$ cat src/rtl/ctrl_pkg.sv
// Shared encodings for the multicycle controller: FSM states, opcodes, opcode classes,
// ALU operation selects and write-back source selects.
package ctrl_pkg;

  typedef enum logic [2:0] {
    StFetch  = 3'd0,
    StDecode = 3'd1,
    StExec   = 3'd2,
    StMem    = 3'd3,
    StWb     = 3'd4,
    StTrap   = 3'd5
  } state_e;

  localparam logic [6:0] OpR      = 7'b0110011;
  localparam logic [6:0] OpIalu   = 7'b0010011;
  localparam logic [6:0] OpLoad   = 7'b0000011;
  localparam logic [6:0] OpStore  = 7'b0100011;
  localparam logic [6:0] OpBranch = 7'b1100011;
  localparam logic [6:0] OpJal    = 7'b1101111;

  localparam logic [2:0] ClsR      = 3'd0;
  localparam logic [2:0] ClsIalu   = 3'd1;
  localparam logic [2:0] ClsLoad   = 3'd2;
  localparam logic [2:0] ClsStore  = 3'd3;
  localparam logic [2:0] ClsBranch = 3'd4;
  localparam logic [2:0] ClsJal    = 3'd5;
  localparam logic [2:0] ClsNone   = 3'd7;

  localparam logic [1:0] AluAdd   = 2'b00;
  localparam logic [1:0] AluSub   = 2'b01;
  localparam logic [1:0] AluRtype = 2'b10;
  localparam logic [1:0] AluItype = 2'b11;

  localparam logic [1:0] WbAlu = 2'b00;
  localparam logic [1:0] WbMem = 2'b01;
  localparam logic [1:0] WbPc4 = 2'b10;

endpackage

$ cat src/rtl/opcode_class.sv
// Combinational opcode classifier: maps a 7-bit opcode to a class code and a legal bit.
module opcode_class
  import ctrl_pkg::*;
(
  input  logic [6:0] opcode,
  output logic [2:0] cls,
  output logic       legal
);

  always_comb begin
    cls   = ClsNone;
    legal = 1'b1;
    case (opcode)
      OpR:      cls = ClsR;
      OpIalu:   cls = ClsIalu;
      OpLoad:   cls = ClsLoad;
      OpStore:  cls = ClsStore;
      OpBranch: cls = ClsBranch;
      OpJal:    cls = ClsJal;
      default:  legal = 1'b0;
    endcase
  end

endmodule

$ cat src/rtl/multicycle_control.sv
// Multicycle datapath controller: FETCH/DECODE/EXEC/MEM/WB sequencing with a sticky TRAP state
// for illegal opcodes.
module multicycle_control
  import ctrl_pkg::*;
#(
  parameter int unsigned USE_MEM_READY = 1,
  parameter int unsigned ALUOP_W       = 2
) (
  input  logic               clk,
  input  logic               reset,
  input  logic [6:0]         opcode,
  input  logic               zero,
  input  logic               mem_ready,
  output logic               pc_write,
  output logic               ir_write,
  output logic               branch,
  output logic               mem_read,
  output logic               mem_write,
  output logic               mem_to_reg,
  output logic               alu_src,
  output logic               reg_write,
  output logic [ALUOP_W-1:0] alu_op,
  output logic [1:0]         wb_sel,
  output logic               instr_done,
  output logic               illegal,
  output logic [2:0]         state
);

  state_e     state_q, state_d;
  logic [6:0] opcode_q;
  logic       rst_q;
  logic [6:0] cls_opcode;
  logic [2:0] cls;
  logic       legal;
  logic       mem_ok;
  logic [1:0] alu_op2;

  // Single classifier: sees the live opcode while decoding, the latched one afterwards.
  assign cls_opcode = (state_q == StDecode) ? opcode : opcode_q;
  assign mem_ok     = (USE_MEM_READY == 0) || mem_ready;

  opcode_class u_opcode_class (
    .opcode(cls_opcode),
    .cls   (cls),
    .legal (legal)
  );

  always_ff @(posedge clk) begin
    if (reset) begin
      state_q  <= StFetch;
      opcode_q <= '0;
      rst_q    <= 1'b1;
    end else begin
      state_q <= state_d;
      rst_q   <= 1'b0;
      if (state_q == StDecode) opcode_q <= opcode;
    end
  end

  always_comb begin
    state_d    = state_q;
    pc_write   = 1'b0;
    ir_write   = 1'b0;
    branch     = 1'b0;
    mem_read   = 1'b0;
    mem_write  = 1'b0;
    mem_to_reg = 1'b0;
    alu_src    = 1'b0;
    reg_write  = 1'b0;
    alu_op2    = AluAdd;
    wb_sel     = WbAlu;
    instr_done = 1'b0;
    illegal    = 1'b0;
    unique case (state_q)
      StFetch: begin
        mem_read = 1'b1;
        // The first cycle after reset keeps fetching without committing pc/ir.
        if (mem_ok && !rst_q) begin
          ir_write = 1'b1;
          pc_write = 1'b1;
          state_d  = StDecode;
        end
      end
      StDecode: state_d = legal ? StExec : StTrap;
      StExec: begin
        case (cls)
          ClsR: begin
            alu_op2 = AluRtype;
            state_d = StWb;
          end
          ClsIalu: begin
            alu_src = 1'b1;
            alu_op2 = AluItype;
            state_d = StWb;
          end
          ClsLoad, ClsStore: begin
            alu_src = 1'b1;
            state_d = StMem;
          end
          ClsBranch: begin
            alu_op2    = AluSub;
            branch     = 1'b1;
            pc_write   = zero;
            instr_done = 1'b1;
            state_d    = StFetch;
          end
          ClsJal: begin
            pc_write = 1'b1;
            state_d  = StWb;
          end
          default: state_d = StTrap;
        endcase
      end
      StMem: begin
        if (cls == ClsLoad) begin
          mem_read = 1'b1;
          if (mem_ok) state_d = StWb;
        end else begin
          mem_write = 1'b1;
          if (mem_ok) begin
            instr_done = 1'b1;
            state_d    = StFetch;
          end
        end
      end
      StWb: begin
        reg_write  = 1'b1;
        instr_done = 1'b1;
        state_d    = StFetch;
        if (cls == ClsLoad) begin
          wb_sel     = WbMem;
          mem_to_reg = 1'b1;
        end else if (cls == ClsJal) begin
          wb_sel = WbPc4;
        end
      end
      StTrap:  illegal = 1'b1;
      default: state_d = StFetch;
    endcase

    // Quiet every strobe while reset is asserted, whatever state is being abandoned.
    if (reset) begin
      pc_write   = 1'b0;
      ir_write   = 1'b0;
      branch     = 1'b0;
      mem_read   = 1'b0;
      mem_write  = 1'b0;
      mem_to_reg = 1'b0;
      alu_src    = 1'b0;
      reg_write  = 1'b0;
      alu_op2    = AluAdd;
      wb_sel     = WbAlu;
      instr_done = 1'b0;
      illegal    = 1'b0;
    end
  end

  assign alu_op = ALUOP_W'(alu_op2);
  assign state  = state_q;

endmodule

$ cat config.mk
export PLATFORM = ihp-sg13g2
export DESIGN_NAME = multicycle_control
export DESIGN_NICKNAME = d
export VERILOG_FILES = /design/src/rtl/ctrl_pkg.sv /design/src/rtl/opcode_class.sv /design/src/rtl/multicycle_control.sv
export SDC_FILE = /design/constraint.sdc
export NUM_CORES = 1
export LEC_CHECK = 0
export ABC_AREA = 1
export BUFFER_PORTS_ARGS = -buffer_cell sg13g2_buf_2
export CAP_MARGIN = 30
export CORE_AREA = 18 18 81 84
export DETAILED_ROUTE_END_ITERATION = 16
export DIE_AREA = 0 0 99 102
export GPL_ROUTABILITY_DRIVEN = 0
export HOLD_SLACK_MARGIN = 0.12
export MAX_ROUTING_LAYER = Metal4
export PLACE_DENSITY_LB_ADDON = 0.08
export SKIP_LAST_GASP = 1
export SYNTH_ARGS = -nofsm -noshare
export SYNTH_HDL_FRONTEND = slang
export SYNTH_SLANG_ARGS = --single-unit
$ cat constraint.sdc
create_clock -name clk -period 1.18 [get_ports clk]
set_input_delay 0.118 -clock clk [delete_from_list [all_inputs] [get_ports clk]]
set_output_delay 0.118 -clock clk [all_outputs]
set_load 0.005 [all_outputs]
==> results of run 1 <==
-- flip-flops by register name (all words and copies together), names as in the netlist --
| register | count |
|---|---|
| rst_q | 1 |
| opcode_q | 7 |
| state | 3 |
-- through the flow --
stage	worst slack, ps	cells	utilization (%)	total power (uW)
3_5_place_dp	-149	203	52.4	1640
2_1_floorplan	-13.0	143	-	1280
6_report	-287	226	59.5	2010
5_1_grt	-416	226	59.5	2170
3_3_place_gp	-118	203	52.4	1630
4_1_cts	-258	223	58.2	1920
-- routing by layer --
metal	GRT usage (%)	vias up
Metal1	-	599
Metal2	15.0	463
Metal4	0	0
Metal3	8.36	25
Metal5	-	-
-- kinds of logic after synthesis --
group                  Yosys count  share of synthesized area [%]
and+or+nand+nor                 90                           49.0
buffers and inverters           20                           8.42
AOI/OAI and AO/OA               11                           6.88
DFF                             11                           35.2
other                            1                          0.474
-- layout make-up --
cell class | count | share of cell area (%)
clock buffer | 3 | 1.14
clock inverter | 1 | 0.228
inverter | 17 | 4.56
multi-input combinational | 101 | 39.6
sequential | 11 | 22.8
tie | 11 | 3.34
timing repair buffer | 82 | 28.3
-- power breakdown --
part / internal [uW] / switching [uW] / total, uW
logic: 523 / 631 / 1150
clock network: 53.7 / 88.0 / 142
registers: 660 / 51.3 / 712
-- worst max-delay path, cell delays in order, from the launching register on --
cell      delay, ps
dfrbpq_2        220
nor3_2          120
buf_8           100
nand2b_1         70
nand2_2          60
nand2_2          50
nor2_2           90
buf_2           110
nand2_2          60
nor2_2           90
a21oi_2          80
o21ai_1          50
buf_2           100
-- timing repair --
item / CTS / global route
hold buffers: 1 / 0
endpoints found under the hold margin: 3 / 0
setup buffers: 19 / 5
endpoints found under the setup margin: 14 / 15
gates resized for setup: 16 / 7
gates cloned: 0 / 0
pin swaps: 15 / 11
-- cells in the final DEF, fill, tap and decap left out --
cell / count
nor3_1: 5
nor4_1: 1
buf_8: 1
a21oi_2: 3
dfrbpq_1: 8
inv_1: 13
buf_1: 49
nor2b_2: 2
nor2_1: 14
inv_4: 2
nor2_2: 8
nor2b_1: 5
dlygate4sd3_1: 1
a21oi_1: 5
nand2_2: 15
buf_2: 34
dfrbpq_2: 3
nand2b_1: 4
nor3_2: 4
inv_2: 3
nand3_1: 9
o21ai_1: 3
tiehi: 11
nand2_1: 23
-- final timing paths --
path,from,endpoint
max,state[1],pc_write
min,opcode[0],opcode_q[0]
min reg2reg,opcode_q[1],opcode_q[1]
max reg2reg,state[2],state[0]
==> summary.md, run 1 <==
| Metric | Value |
|---|---|
| Crit share post-route | `124%` |
| CTS root buf | `buf_2` |
| Grt ovf | `0` |
| Fin. Hold Viols | `0` |
| First-pass GRT wire length | `6.36 mm` |
| WL Metal2 | `2.15 mm` |
| CTS tree | `done` |
| Share of layout cells above drive strength 1 | `33.2%` |
| Nets | `238` |
| Vias | `1,087` |
| Hold Path Class | `input pin to register` |
| Final Setup Violations | `14` |
| Worst IR Drop VDD | `0.0137 V` |
| Clock buffer depth | `2` |
| Inserted Clock Buffers | `3` |
| Leak | `0.108 uW` |
| Clk pin slew, worst setup/hold paths | `70 ps` |
| Worst R2R Setup Slack | `-210 ps` |
| Max-fanout violation count | `0` |
| Yosys top cell by area | `dfrbpq_1` |
| Post-Syn Instances | `133` |
| Flip-flop and latch area | `544 um^2` |
| I/O Buffers | `27` |
| Antenna violations before repair | `0` |
| Synth Warn # | `1` |
| H-Tree Depth | `1` |
| Initial Utilization | `38.1%` |
| Final instance area | `2390 um^2` |
| Max Clock Skew | `2.46 ps` |
| Unrepaired setup endpoints after global routing | `yes` |
| Avg Cell Area, Syn | `11.5 um^2` |
| Yosys cell types | `21` |
| # DRC | `0` |
| DIE WIDTH | `99 um` |
| DR WL Metal4 | `166 um` |
| Min Tclk post-route | `1470 ps` |
| WL Metal3 | `1.68 mm` |
| Final ANT Viol Nets | `0` |
| First-pass DRT Iterations | `4` |
| Die height | `102 um` |
| Top cells by area, synth | `dfrbpq_1, nand2_1, nor2_1` |
| Final slew viol count | `0` |
| Dpl hpwl | `3.03 mm` |
| Total Routing Usage GR | `7.83%` |
| Most common cell in the netlist | `nand2_1` |
| Highest Signal Layer | `Metal4` |
| Depth of the worst register-to-register path | `14` |
| Max cap viols | `0` |
| # rows | `17` |
| Crit path max fanout | `6` |
| Layout area overhead | `56.1%` |
| Worst slew pin tran | `208 ps` |
| Critical Path RT | `1060 ps` |
| Top post-synthesis cells by count | `nand2_1, nor2_1, inv_1, dfrbpq_1, nand3_1` |
| Share of the synthesized area in the top cell type | `35.2%` |
| Routed length per placed instance | `17.7 um` |
| Fillers | `253` |
| I/O Pins | `28` |
| Fmax | `682 MHz` |
| Worst skew pair latency | `170 ps` |
| Tap cells | `0` |
| Sequential fraction of the synthesis area | `35.2%` |
| Failing checks | `negative setup slack` |
| Final WS setup | `-287 ps` |
| Multi-input gate area | `945 um^2` |
| Core Area | `4010 um^2` |
| Pin count of the biggest net entering global routing | `9` |
| Primary FF master, synth | `dfrbpq_1` |
| P per Cell Area | `841 nW/um^2` |
| Initial DRC count | `112` |
| Status | `complete, but fails checks` |
| Routed wire length | `3.99 mm` |
| Placed cell areas | `2100 um^2` |
| Hold WS | `175 ps` |
| Slew HR | `91.7%` |
| Diode count | `0` |
| Die area | `10,100 um^2` |
| Synthesis-stage register bit count | `11` |
| Cell Area, Synth | `1530 um^2` |
| Final TNS setup | `-3130 ps` |
| Vias in the first global route | `1,076` |
| Worst setup EP type | `output port` |
| Hold Crit Depth | `4` |
| Via density | `4.81` |
| Startpoint types | `register` |
| Clk sink count | `11` |
| Critical path class | `register to output port` |
| Critical Path AT | `1350 ps` |
Note: power is estimated with default switching activity, not from simulation.
==> run 2: changes to the inputs <==
--- a/config.mk
+++ b/config.mk
@@ -13,7 +13,6 @@
 export DIE_AREA = 0 0 99 102
 export GPL_ROUTABILITY_DRIVEN = 0
 export HOLD_SLACK_MARGIN = 0.12
-export MAX_ROUTING_LAYER = Metal4
 export PLACE_DENSITY_LB_ADDON = 0.08
 export SKIP_LAST_GASP = 1
 export SYNTH_ARGS = -nofsm -noshare
==> constraint.sdc (replaced) <==
create_clock -name clk -period 1.5 [get_ports clk]
set_input_delay 0.15 -clock clk [delete_from_list [all_inputs] [get_ports clk]]
set_output_delay 0.15 -clock clk [all_outputs]
set_load 0.005 [all_outputs]
==> summary.md, run 2 (synthesis results as in run 1) <==
| Metric | Value |
|---|---|
| Final WS setup | `-49.5 ps` |
| Min Tclk post-route | `1550 ps` |
| Final TNS setup | `-202 ps` |
| Failing checks | `negative setup slack` |
| Nets | `214` |
| Pin count of the biggest net entering global routing | `9` |
| Total Routing Usage GR | `5.04%` |
| Crit share post-route | `103%` |
| WL Metal3 | `1.31 mm` |
| Tap cells | `0` |
| Psw | `520 uW` |
| Crit path max fanout | `5` |
| WL Metal2 | `2.21 mm` |
| Critical Path RT | `1350 ps` |
| DR WL Metal4 | `84 um` |
| Critical Path Start | `state[0]` |
| # rows | `17` |
| First-pass DRT Iterations | `4` |
| Via density | `4.79` |
| H-Tree Depth | `1` |
| Share of layout cells above drive strength 1 | `28.2%` |
| Routed length per placed instance | `17.8 um` |
| Max Clock Skew | `2.71 ps` |
| Critical Path AT | `1400 ps` |
| DIE WIDTH | `99 um` |
| # DRC | `0` |
| Antenna violations before repair | `0` |
| Leak | `0.124 uW` |
| Initial Utilization | `38.1%` |
| Unrepaired setup endpoints after global routing | `yes` |
| Worst slew pin tran | `298 ps` |
| Layout area overhead | `39.5%` |
| Placed cell areas | `1880 um^2` |
| Final instance area | `2130 um^2` |
| Diode count | `0` |
| Clk sink count | `11` |
| Die area | `10,100 um^2` |
| Slew HR | `88.1%` |
| Max reg flops | `7` |
| Vias in the first global route | `931` |
| Final slew viol count | `0` |
| First-pass GRT wire length | `5.53 mm` |
| I/O Buffers | `27` |
| Grt ovf | `0` |
| Worst IR Drop VDD | `0.00790 V` |
| CTS tree | `done` |
| Flop pwr share | `40.2%` |
| Initial DRC count | `91` |
| Critical path class | `register to output port` |
| Final Setup Violations | `7` |
| Fillers | `253` |
| Combinational fraction of design power | `52.1%` |
| Worst setup EP type | `output port` |
| Inserted Clock Buffers | `3` |
| Status | `complete, but fails checks` |
| Max-fanout violation count | `0` |
| Clk pin slew, worst setup/hold paths | `70 ps` |
| Worst skew pair latency | `170 ps` |
| Clock buffer depth | `2` |
| Dpl hpwl | `2.80 mm` |
| Worst r2r src | `state[0]` |
| Commonest non-fill, non-tap cell in the layout | `buf_2` |
| Max cap viols | `0` |
| Startpoint types | `register` |
| Core Area | `4010 um^2` |
| Hold Path Class | `input pin to register` |
| I/O Pins | `28` |
| CTS root buf | `buf_2` |
| Internal power | `877 uW` |
| Commonest non-fill, non-tap cells in the layout | `buf_2, buf_1, nand2_1, nor2_1, inv_1` |
| Sw frac | `37.2%` |
| Hold path start | `opcode[0]` |
| P per Cell Area | `655 nW/um^2` |
| Clock share of power | `7.7%` |
| Routed wire length | `3.60 mm` |
| Top register by number of flip-flops | `opcode_q` |
| Fin. Hold Viols | `0` |
| Die height | `102 um` |
| Vias | `968` |
| Final ANT Viol Nets | `0` |
| Fmax | `645 MHz` |
[run 2: path summary, 6_finish.rpt]
check | cells after the start | endpoint | slack, ps
worst max-delay path | 13 | instr_done | -50
worst min-delay path | 3 | opcode_q[0] | 160
worst max register to register | 13 | state[2] | 40
worst min register to register | 2 | opcode_q[0] | 310
[run 2: critical path, cell delays in order, from the launching register on]
cell,delay [ps]
dfrbpq_2,230
inv_4,30
nor3_2,110
buf_2,130
nand2b_1,80
nand2_2,50
nand2_2,60
nor2_2,90
nand2_2,90
nor2b_2,90
a21oi_2,70
nand2_1,40
nand3_1,60
buf_2,90
[run 2: metal layers]
metal	part of all wire, %	GRT usage (%)	vias up
Metal1	-	-	547
Metal2	61	14.0	407
Metal3	36	6.91	14
Metal5	0	0	-
Metal4	2.3	0	0
[run 2: repair_timing]
action / CTS / global route
setup buffers: 9 / 14
endpoints found under the setup margin: 11 / 13
pin swaps: 3 / 10
hold endpoints to repair: 1 / 0
gates resized for setup: 10 / 5
hold buffers: 1 / 0
[run 2: cell type report]
cell class              instances  area [um^2]  area share, %
multi-input cells             101          887           41.6
clock buffers                   3         27.2           1.28
flip-flops and latches         11          544           25.5
clock inverters                 1         5.44          0.255
tie cells                      11         79.8           3.74
repair buffers                 58          488           22.9
inverters                      17          102           4.76
[run 2: power by group through the flow]
stage | combinational (uW) | sequential, uW | clock, uW
after CTS | 650 | 562 | 115
after global routing | 822 | 568 | 127
after floorplan | 418 | 563 | 0
after global placement | 598 | 566 | 0
after detailed placement | 597 | 568 | 0
final | 728 | 561 | 108
[run 2: stage by stage]
step | power [uW] | utilization [%] | hold WS, ps | instances | worst slack [ps]
after floorplan | 982 | - | 182 | 143 | 207
after global placement | 1160 | 47.0 | 271 | 176 | 60.9
after detailed placement | 1170 | 47.0 | 274 | 176 | 14.3
after CTS | 1330 | 50.6 | 163 | 190 | -51.2
after global routing | 1520 | 53.2 | 149 | 202 | -160
final | 1400 | 53.2 | 157 | 202 | -49.5
==> run 3: changes to the inputs <==
--- a/config.mk
+++ b/config.mk
@@ -17,4 +17,5 @@
 export SKIP_LAST_GASP = 1
 export SYNTH_ARGS = -nofsm -noshare
 export SYNTH_HDL_FRONTEND = slang
+export SYNTH_HIERARCHICAL = 1
 export SYNTH_SLANG_ARGS = --single-unit
==> summary.md, run 3 <==
| Metric | Value |
|---|---|
| Startpoint types | `register` |
| Die height | `102 um` |
| Vias in the first global route | `1,036` |
| CTS root buf | `buf_2` |
| First-pass DRT Iterations | `4` |
| Commonest non-fill, non-tap cell in the layout | `buf_1` |
| Antenna violations before repair | `0` |
| DIE WIDTH | `99 um` |
| Routed wire length | `4.26 mm` |
| Layout area overhead | `60.6%` |
| Share of layout cells above drive strength 1 | `30.3%` |
| Fmax | `517 MHz` |
| Max-fanout violation count | `0` |
| Max reg flops | `7` |
| Via density | `4.63` |
| Hold Path Class | `input pin to register` |
| Final WS setup | `-433 ps` |
| WL Metal2 | `2.71 mm` |
| Cell chain of the critical path | `inv_4 > nand2_2 > nor2_2 > inv_4 > buf_8 > o21ai_1 > buf_1 > buf_1 > buf_1 > buf_1 > buf_1 > buf_1 > buf_1 > buf_1 > buf_1 > buf_1 > buf_1 > buf_1 > buf_1 > buf_1 > buf_1 > buf_1 > buf_1 > nor2_1` |
| Pin count of the biggest net entering global routing | `9` |
| Critical path class | `register to register` |
| Synth Warn # | `4` |
| Yosys cell types | `23` |
| CP delay by family, top | `buffers and inverters` |
| Worst skew pair latency | `170 ps` |
| Core Area | `4010 um^2` |
| Synthesis-stage register bit count | `11` |
| Inserted Clock Buffers | `3` |
| Sequential fraction of the synthesis area | `33.6%` |
| Final TNS setup | `-4110 ps` |
| I/O Pins | `28` |
| H-Tree Depth | `1` |
| Yosys top cell by area | `dfrbpq_1` |
| WL Metal3 | `1.47 mm` |
| Critical Path RT | `1560 ps` |
| Die area | `10,100 um^2` |
| I/O Buffers | `27` |
| Slew HR | `91.0%` |
| Top post-synthesis cells by count | `nor2_1, inv_1, nand2_1, dfrbpq_1` |
| Buf/Inv on CP | `20` |
| Dpl hpwl | `2.90 mm` |
| Initial Utilization | `40.0%` |
| Hold WS | `157 ps` |
| Total Routing Usage GR | `5.33%` |
| Post-Syn Instances | `134` |
| Vias | `1,161` |
| Fin. Hold Viols | `0` |
| Diode count | `0` |
| Most frequent CP cell | `buf_1` |
| CTS tree | `done` |
| Post-place setup slack | `-124 ps` |
| Failing checks | `negative setup slack` |
| Final ANT Viol Nets | `0` |
| Min Tclk post-route | `1930 ps` |
| Most common cell in the netlist | `nor2_1` |
| Final slew viol count | `0` |
| Tap cells | `0` |
| # rows | `17` |
| Unrepaired setup endpoints after global routing | `yes` |
| Status | `complete, but fails checks` |
| Worst IR Drop VDD | `0.00648 V` |
| Final core occ | `64.3%` |
| Largest stage delay on the critical path | `210 ps` |
| Top cells by area, synth | `dfrbpq_1, nor2_1, inv_1` |
| P per Cell Area | `452 nW/um^2` |
| Critical Path AT | `1990 ps` |
| Critical-path top delay cell | `dfrbpq_2` |
| Top register by number of flip-flops | `opcode_q` |
| Primary FF master, synth | `dfrbpq_1` |
| Worst slew pin tran | `226 ps` |
| Worst setup EP type | `register` |
| Clock buffer depth | `2` |
| Tot Pwr | `1170 uW` |
| First-pass GRT wire length | `5.99 mm` |
| Cell Area, Synth | `1610 um^2` |
| Routed length per placed instance | `17.0 um` |
| Commonest non-fill, non-tap cells in the layout | `buf_1, buf_2, nor2_1, inv_1, nand2_2` |
| DR WL Metal4 | `81 um` |
| # DRC | `0` |
| Fillers | `241` |
| Max Clock Skew | `2.94 ps` |
| Max cap viols | `0` |
| Crit share post-route | `129%` |
| Clk pin slew, worst setup/hold paths | `70 ps` |
| Grt ovf | `0` |
| Final Setup Violations | `14` |
| Clk sink count | `11` |
| Crit path max fanout | `8` |
| Share of the synthesized area in the top cell type | `33.6%` |
| Initial DRC count | `66` |
| Avg Cell Area, Syn | `12.0 um^2` |
| Leak | `0.0990 uW` |
| Nets | `263` |
==> run 3: cell types whose count changed after synthesis, moves of 2 or more <==
cell	delta
a21oi_1	-5
nand2b_2	+3
inv_1	+7
o21ai_1	+6
nand2_1	-17
nand2b_1	+3
nor2_1	+3
inv_4	+4
nor2_2	+2
nor3_1	-4
nand2_2	+3
nor2b_1	-6
==> run 3: worst register-to-register path, delay by kind of cell, from the launching register on <==
kind / cells / stage delay [ps]
DFF: 1 / 210
buffers and inverters: 20 / 1330
AOI/OAI and AO/OA: 1 / 110
and+or+nand+nor: 3 / 170
==> run 3: path summary, 6_finish.rpt <==
kind	depth (start not counted)	slack, ps	end	startpoint
worst min register to register	5	420	state[2]	rst_q
worst max register to register	24	-430	opcode_q[0]	state[2]
worst max-delay path	24	-430	opcode_q[0]	state[2]
worst min-delay path	2	160	state[1]	reset
==> run 3: power by group <==
group          switching (uW)  total, uW  internal [uW]
Clock                    67.6        110           42.2
Combinational             302        585            283
Sequential               11.0        470            459
==> run 3: logic make-up (layout without fill, tap and decap cells) <==
group	after synthesis	count (layout)	share of synthesized area [%]
simple gates	78	78	43.2
buf+inv	31	138	15.0
compound gates	12	12	6.89
flops	11	11	33.6
other cells	1	11	0.452
xor+xnor	1	1	0.904
==> run 3: per-layer routing <==
| metal | vias to the layer above | global-route usage (%) | share of wire (%) |
|---|---|---|---|
| Metal2 | 510 | 15.0 | 64 |
| Metal3 | 16 | 7.17 | 35 |
| Metal4 | 0 | 0 | 1.9 |
| Metal5 | - | 0 | 0 |
| Metal1 | 635 | - | - |
==> run 3: cell type report <==
class                      instances  area, um^2  area share [%]
inverter                          28         191            7.39
multi-input combinational         91         880            34.1
sequential                        11         543            21.0
clock buffer                       3        27.2            1.06
clock inverter                     1        5.44           0.211
timing repair buffer             106         853            33.1
tie                               11        79.8            3.10
==> run 3: what timing repair did <==
item | CTS | global route
setup endpoints to repair | 13 | 14
pin swaps | 7 | 21
setup buffers | 11 | 43
gates resized for setup | 5 | 15
hold buffers | 0 | 0
endpoints found under the hold margin | 0 | 0
==> run 3: metrics by stage <==
step,instance area (um^2),instances
after global routing,2580,251
final,2580,251
after CTS,2260,215
after floorplan,1690,144
after detailed placement,2130,201
after global placement,2130,201
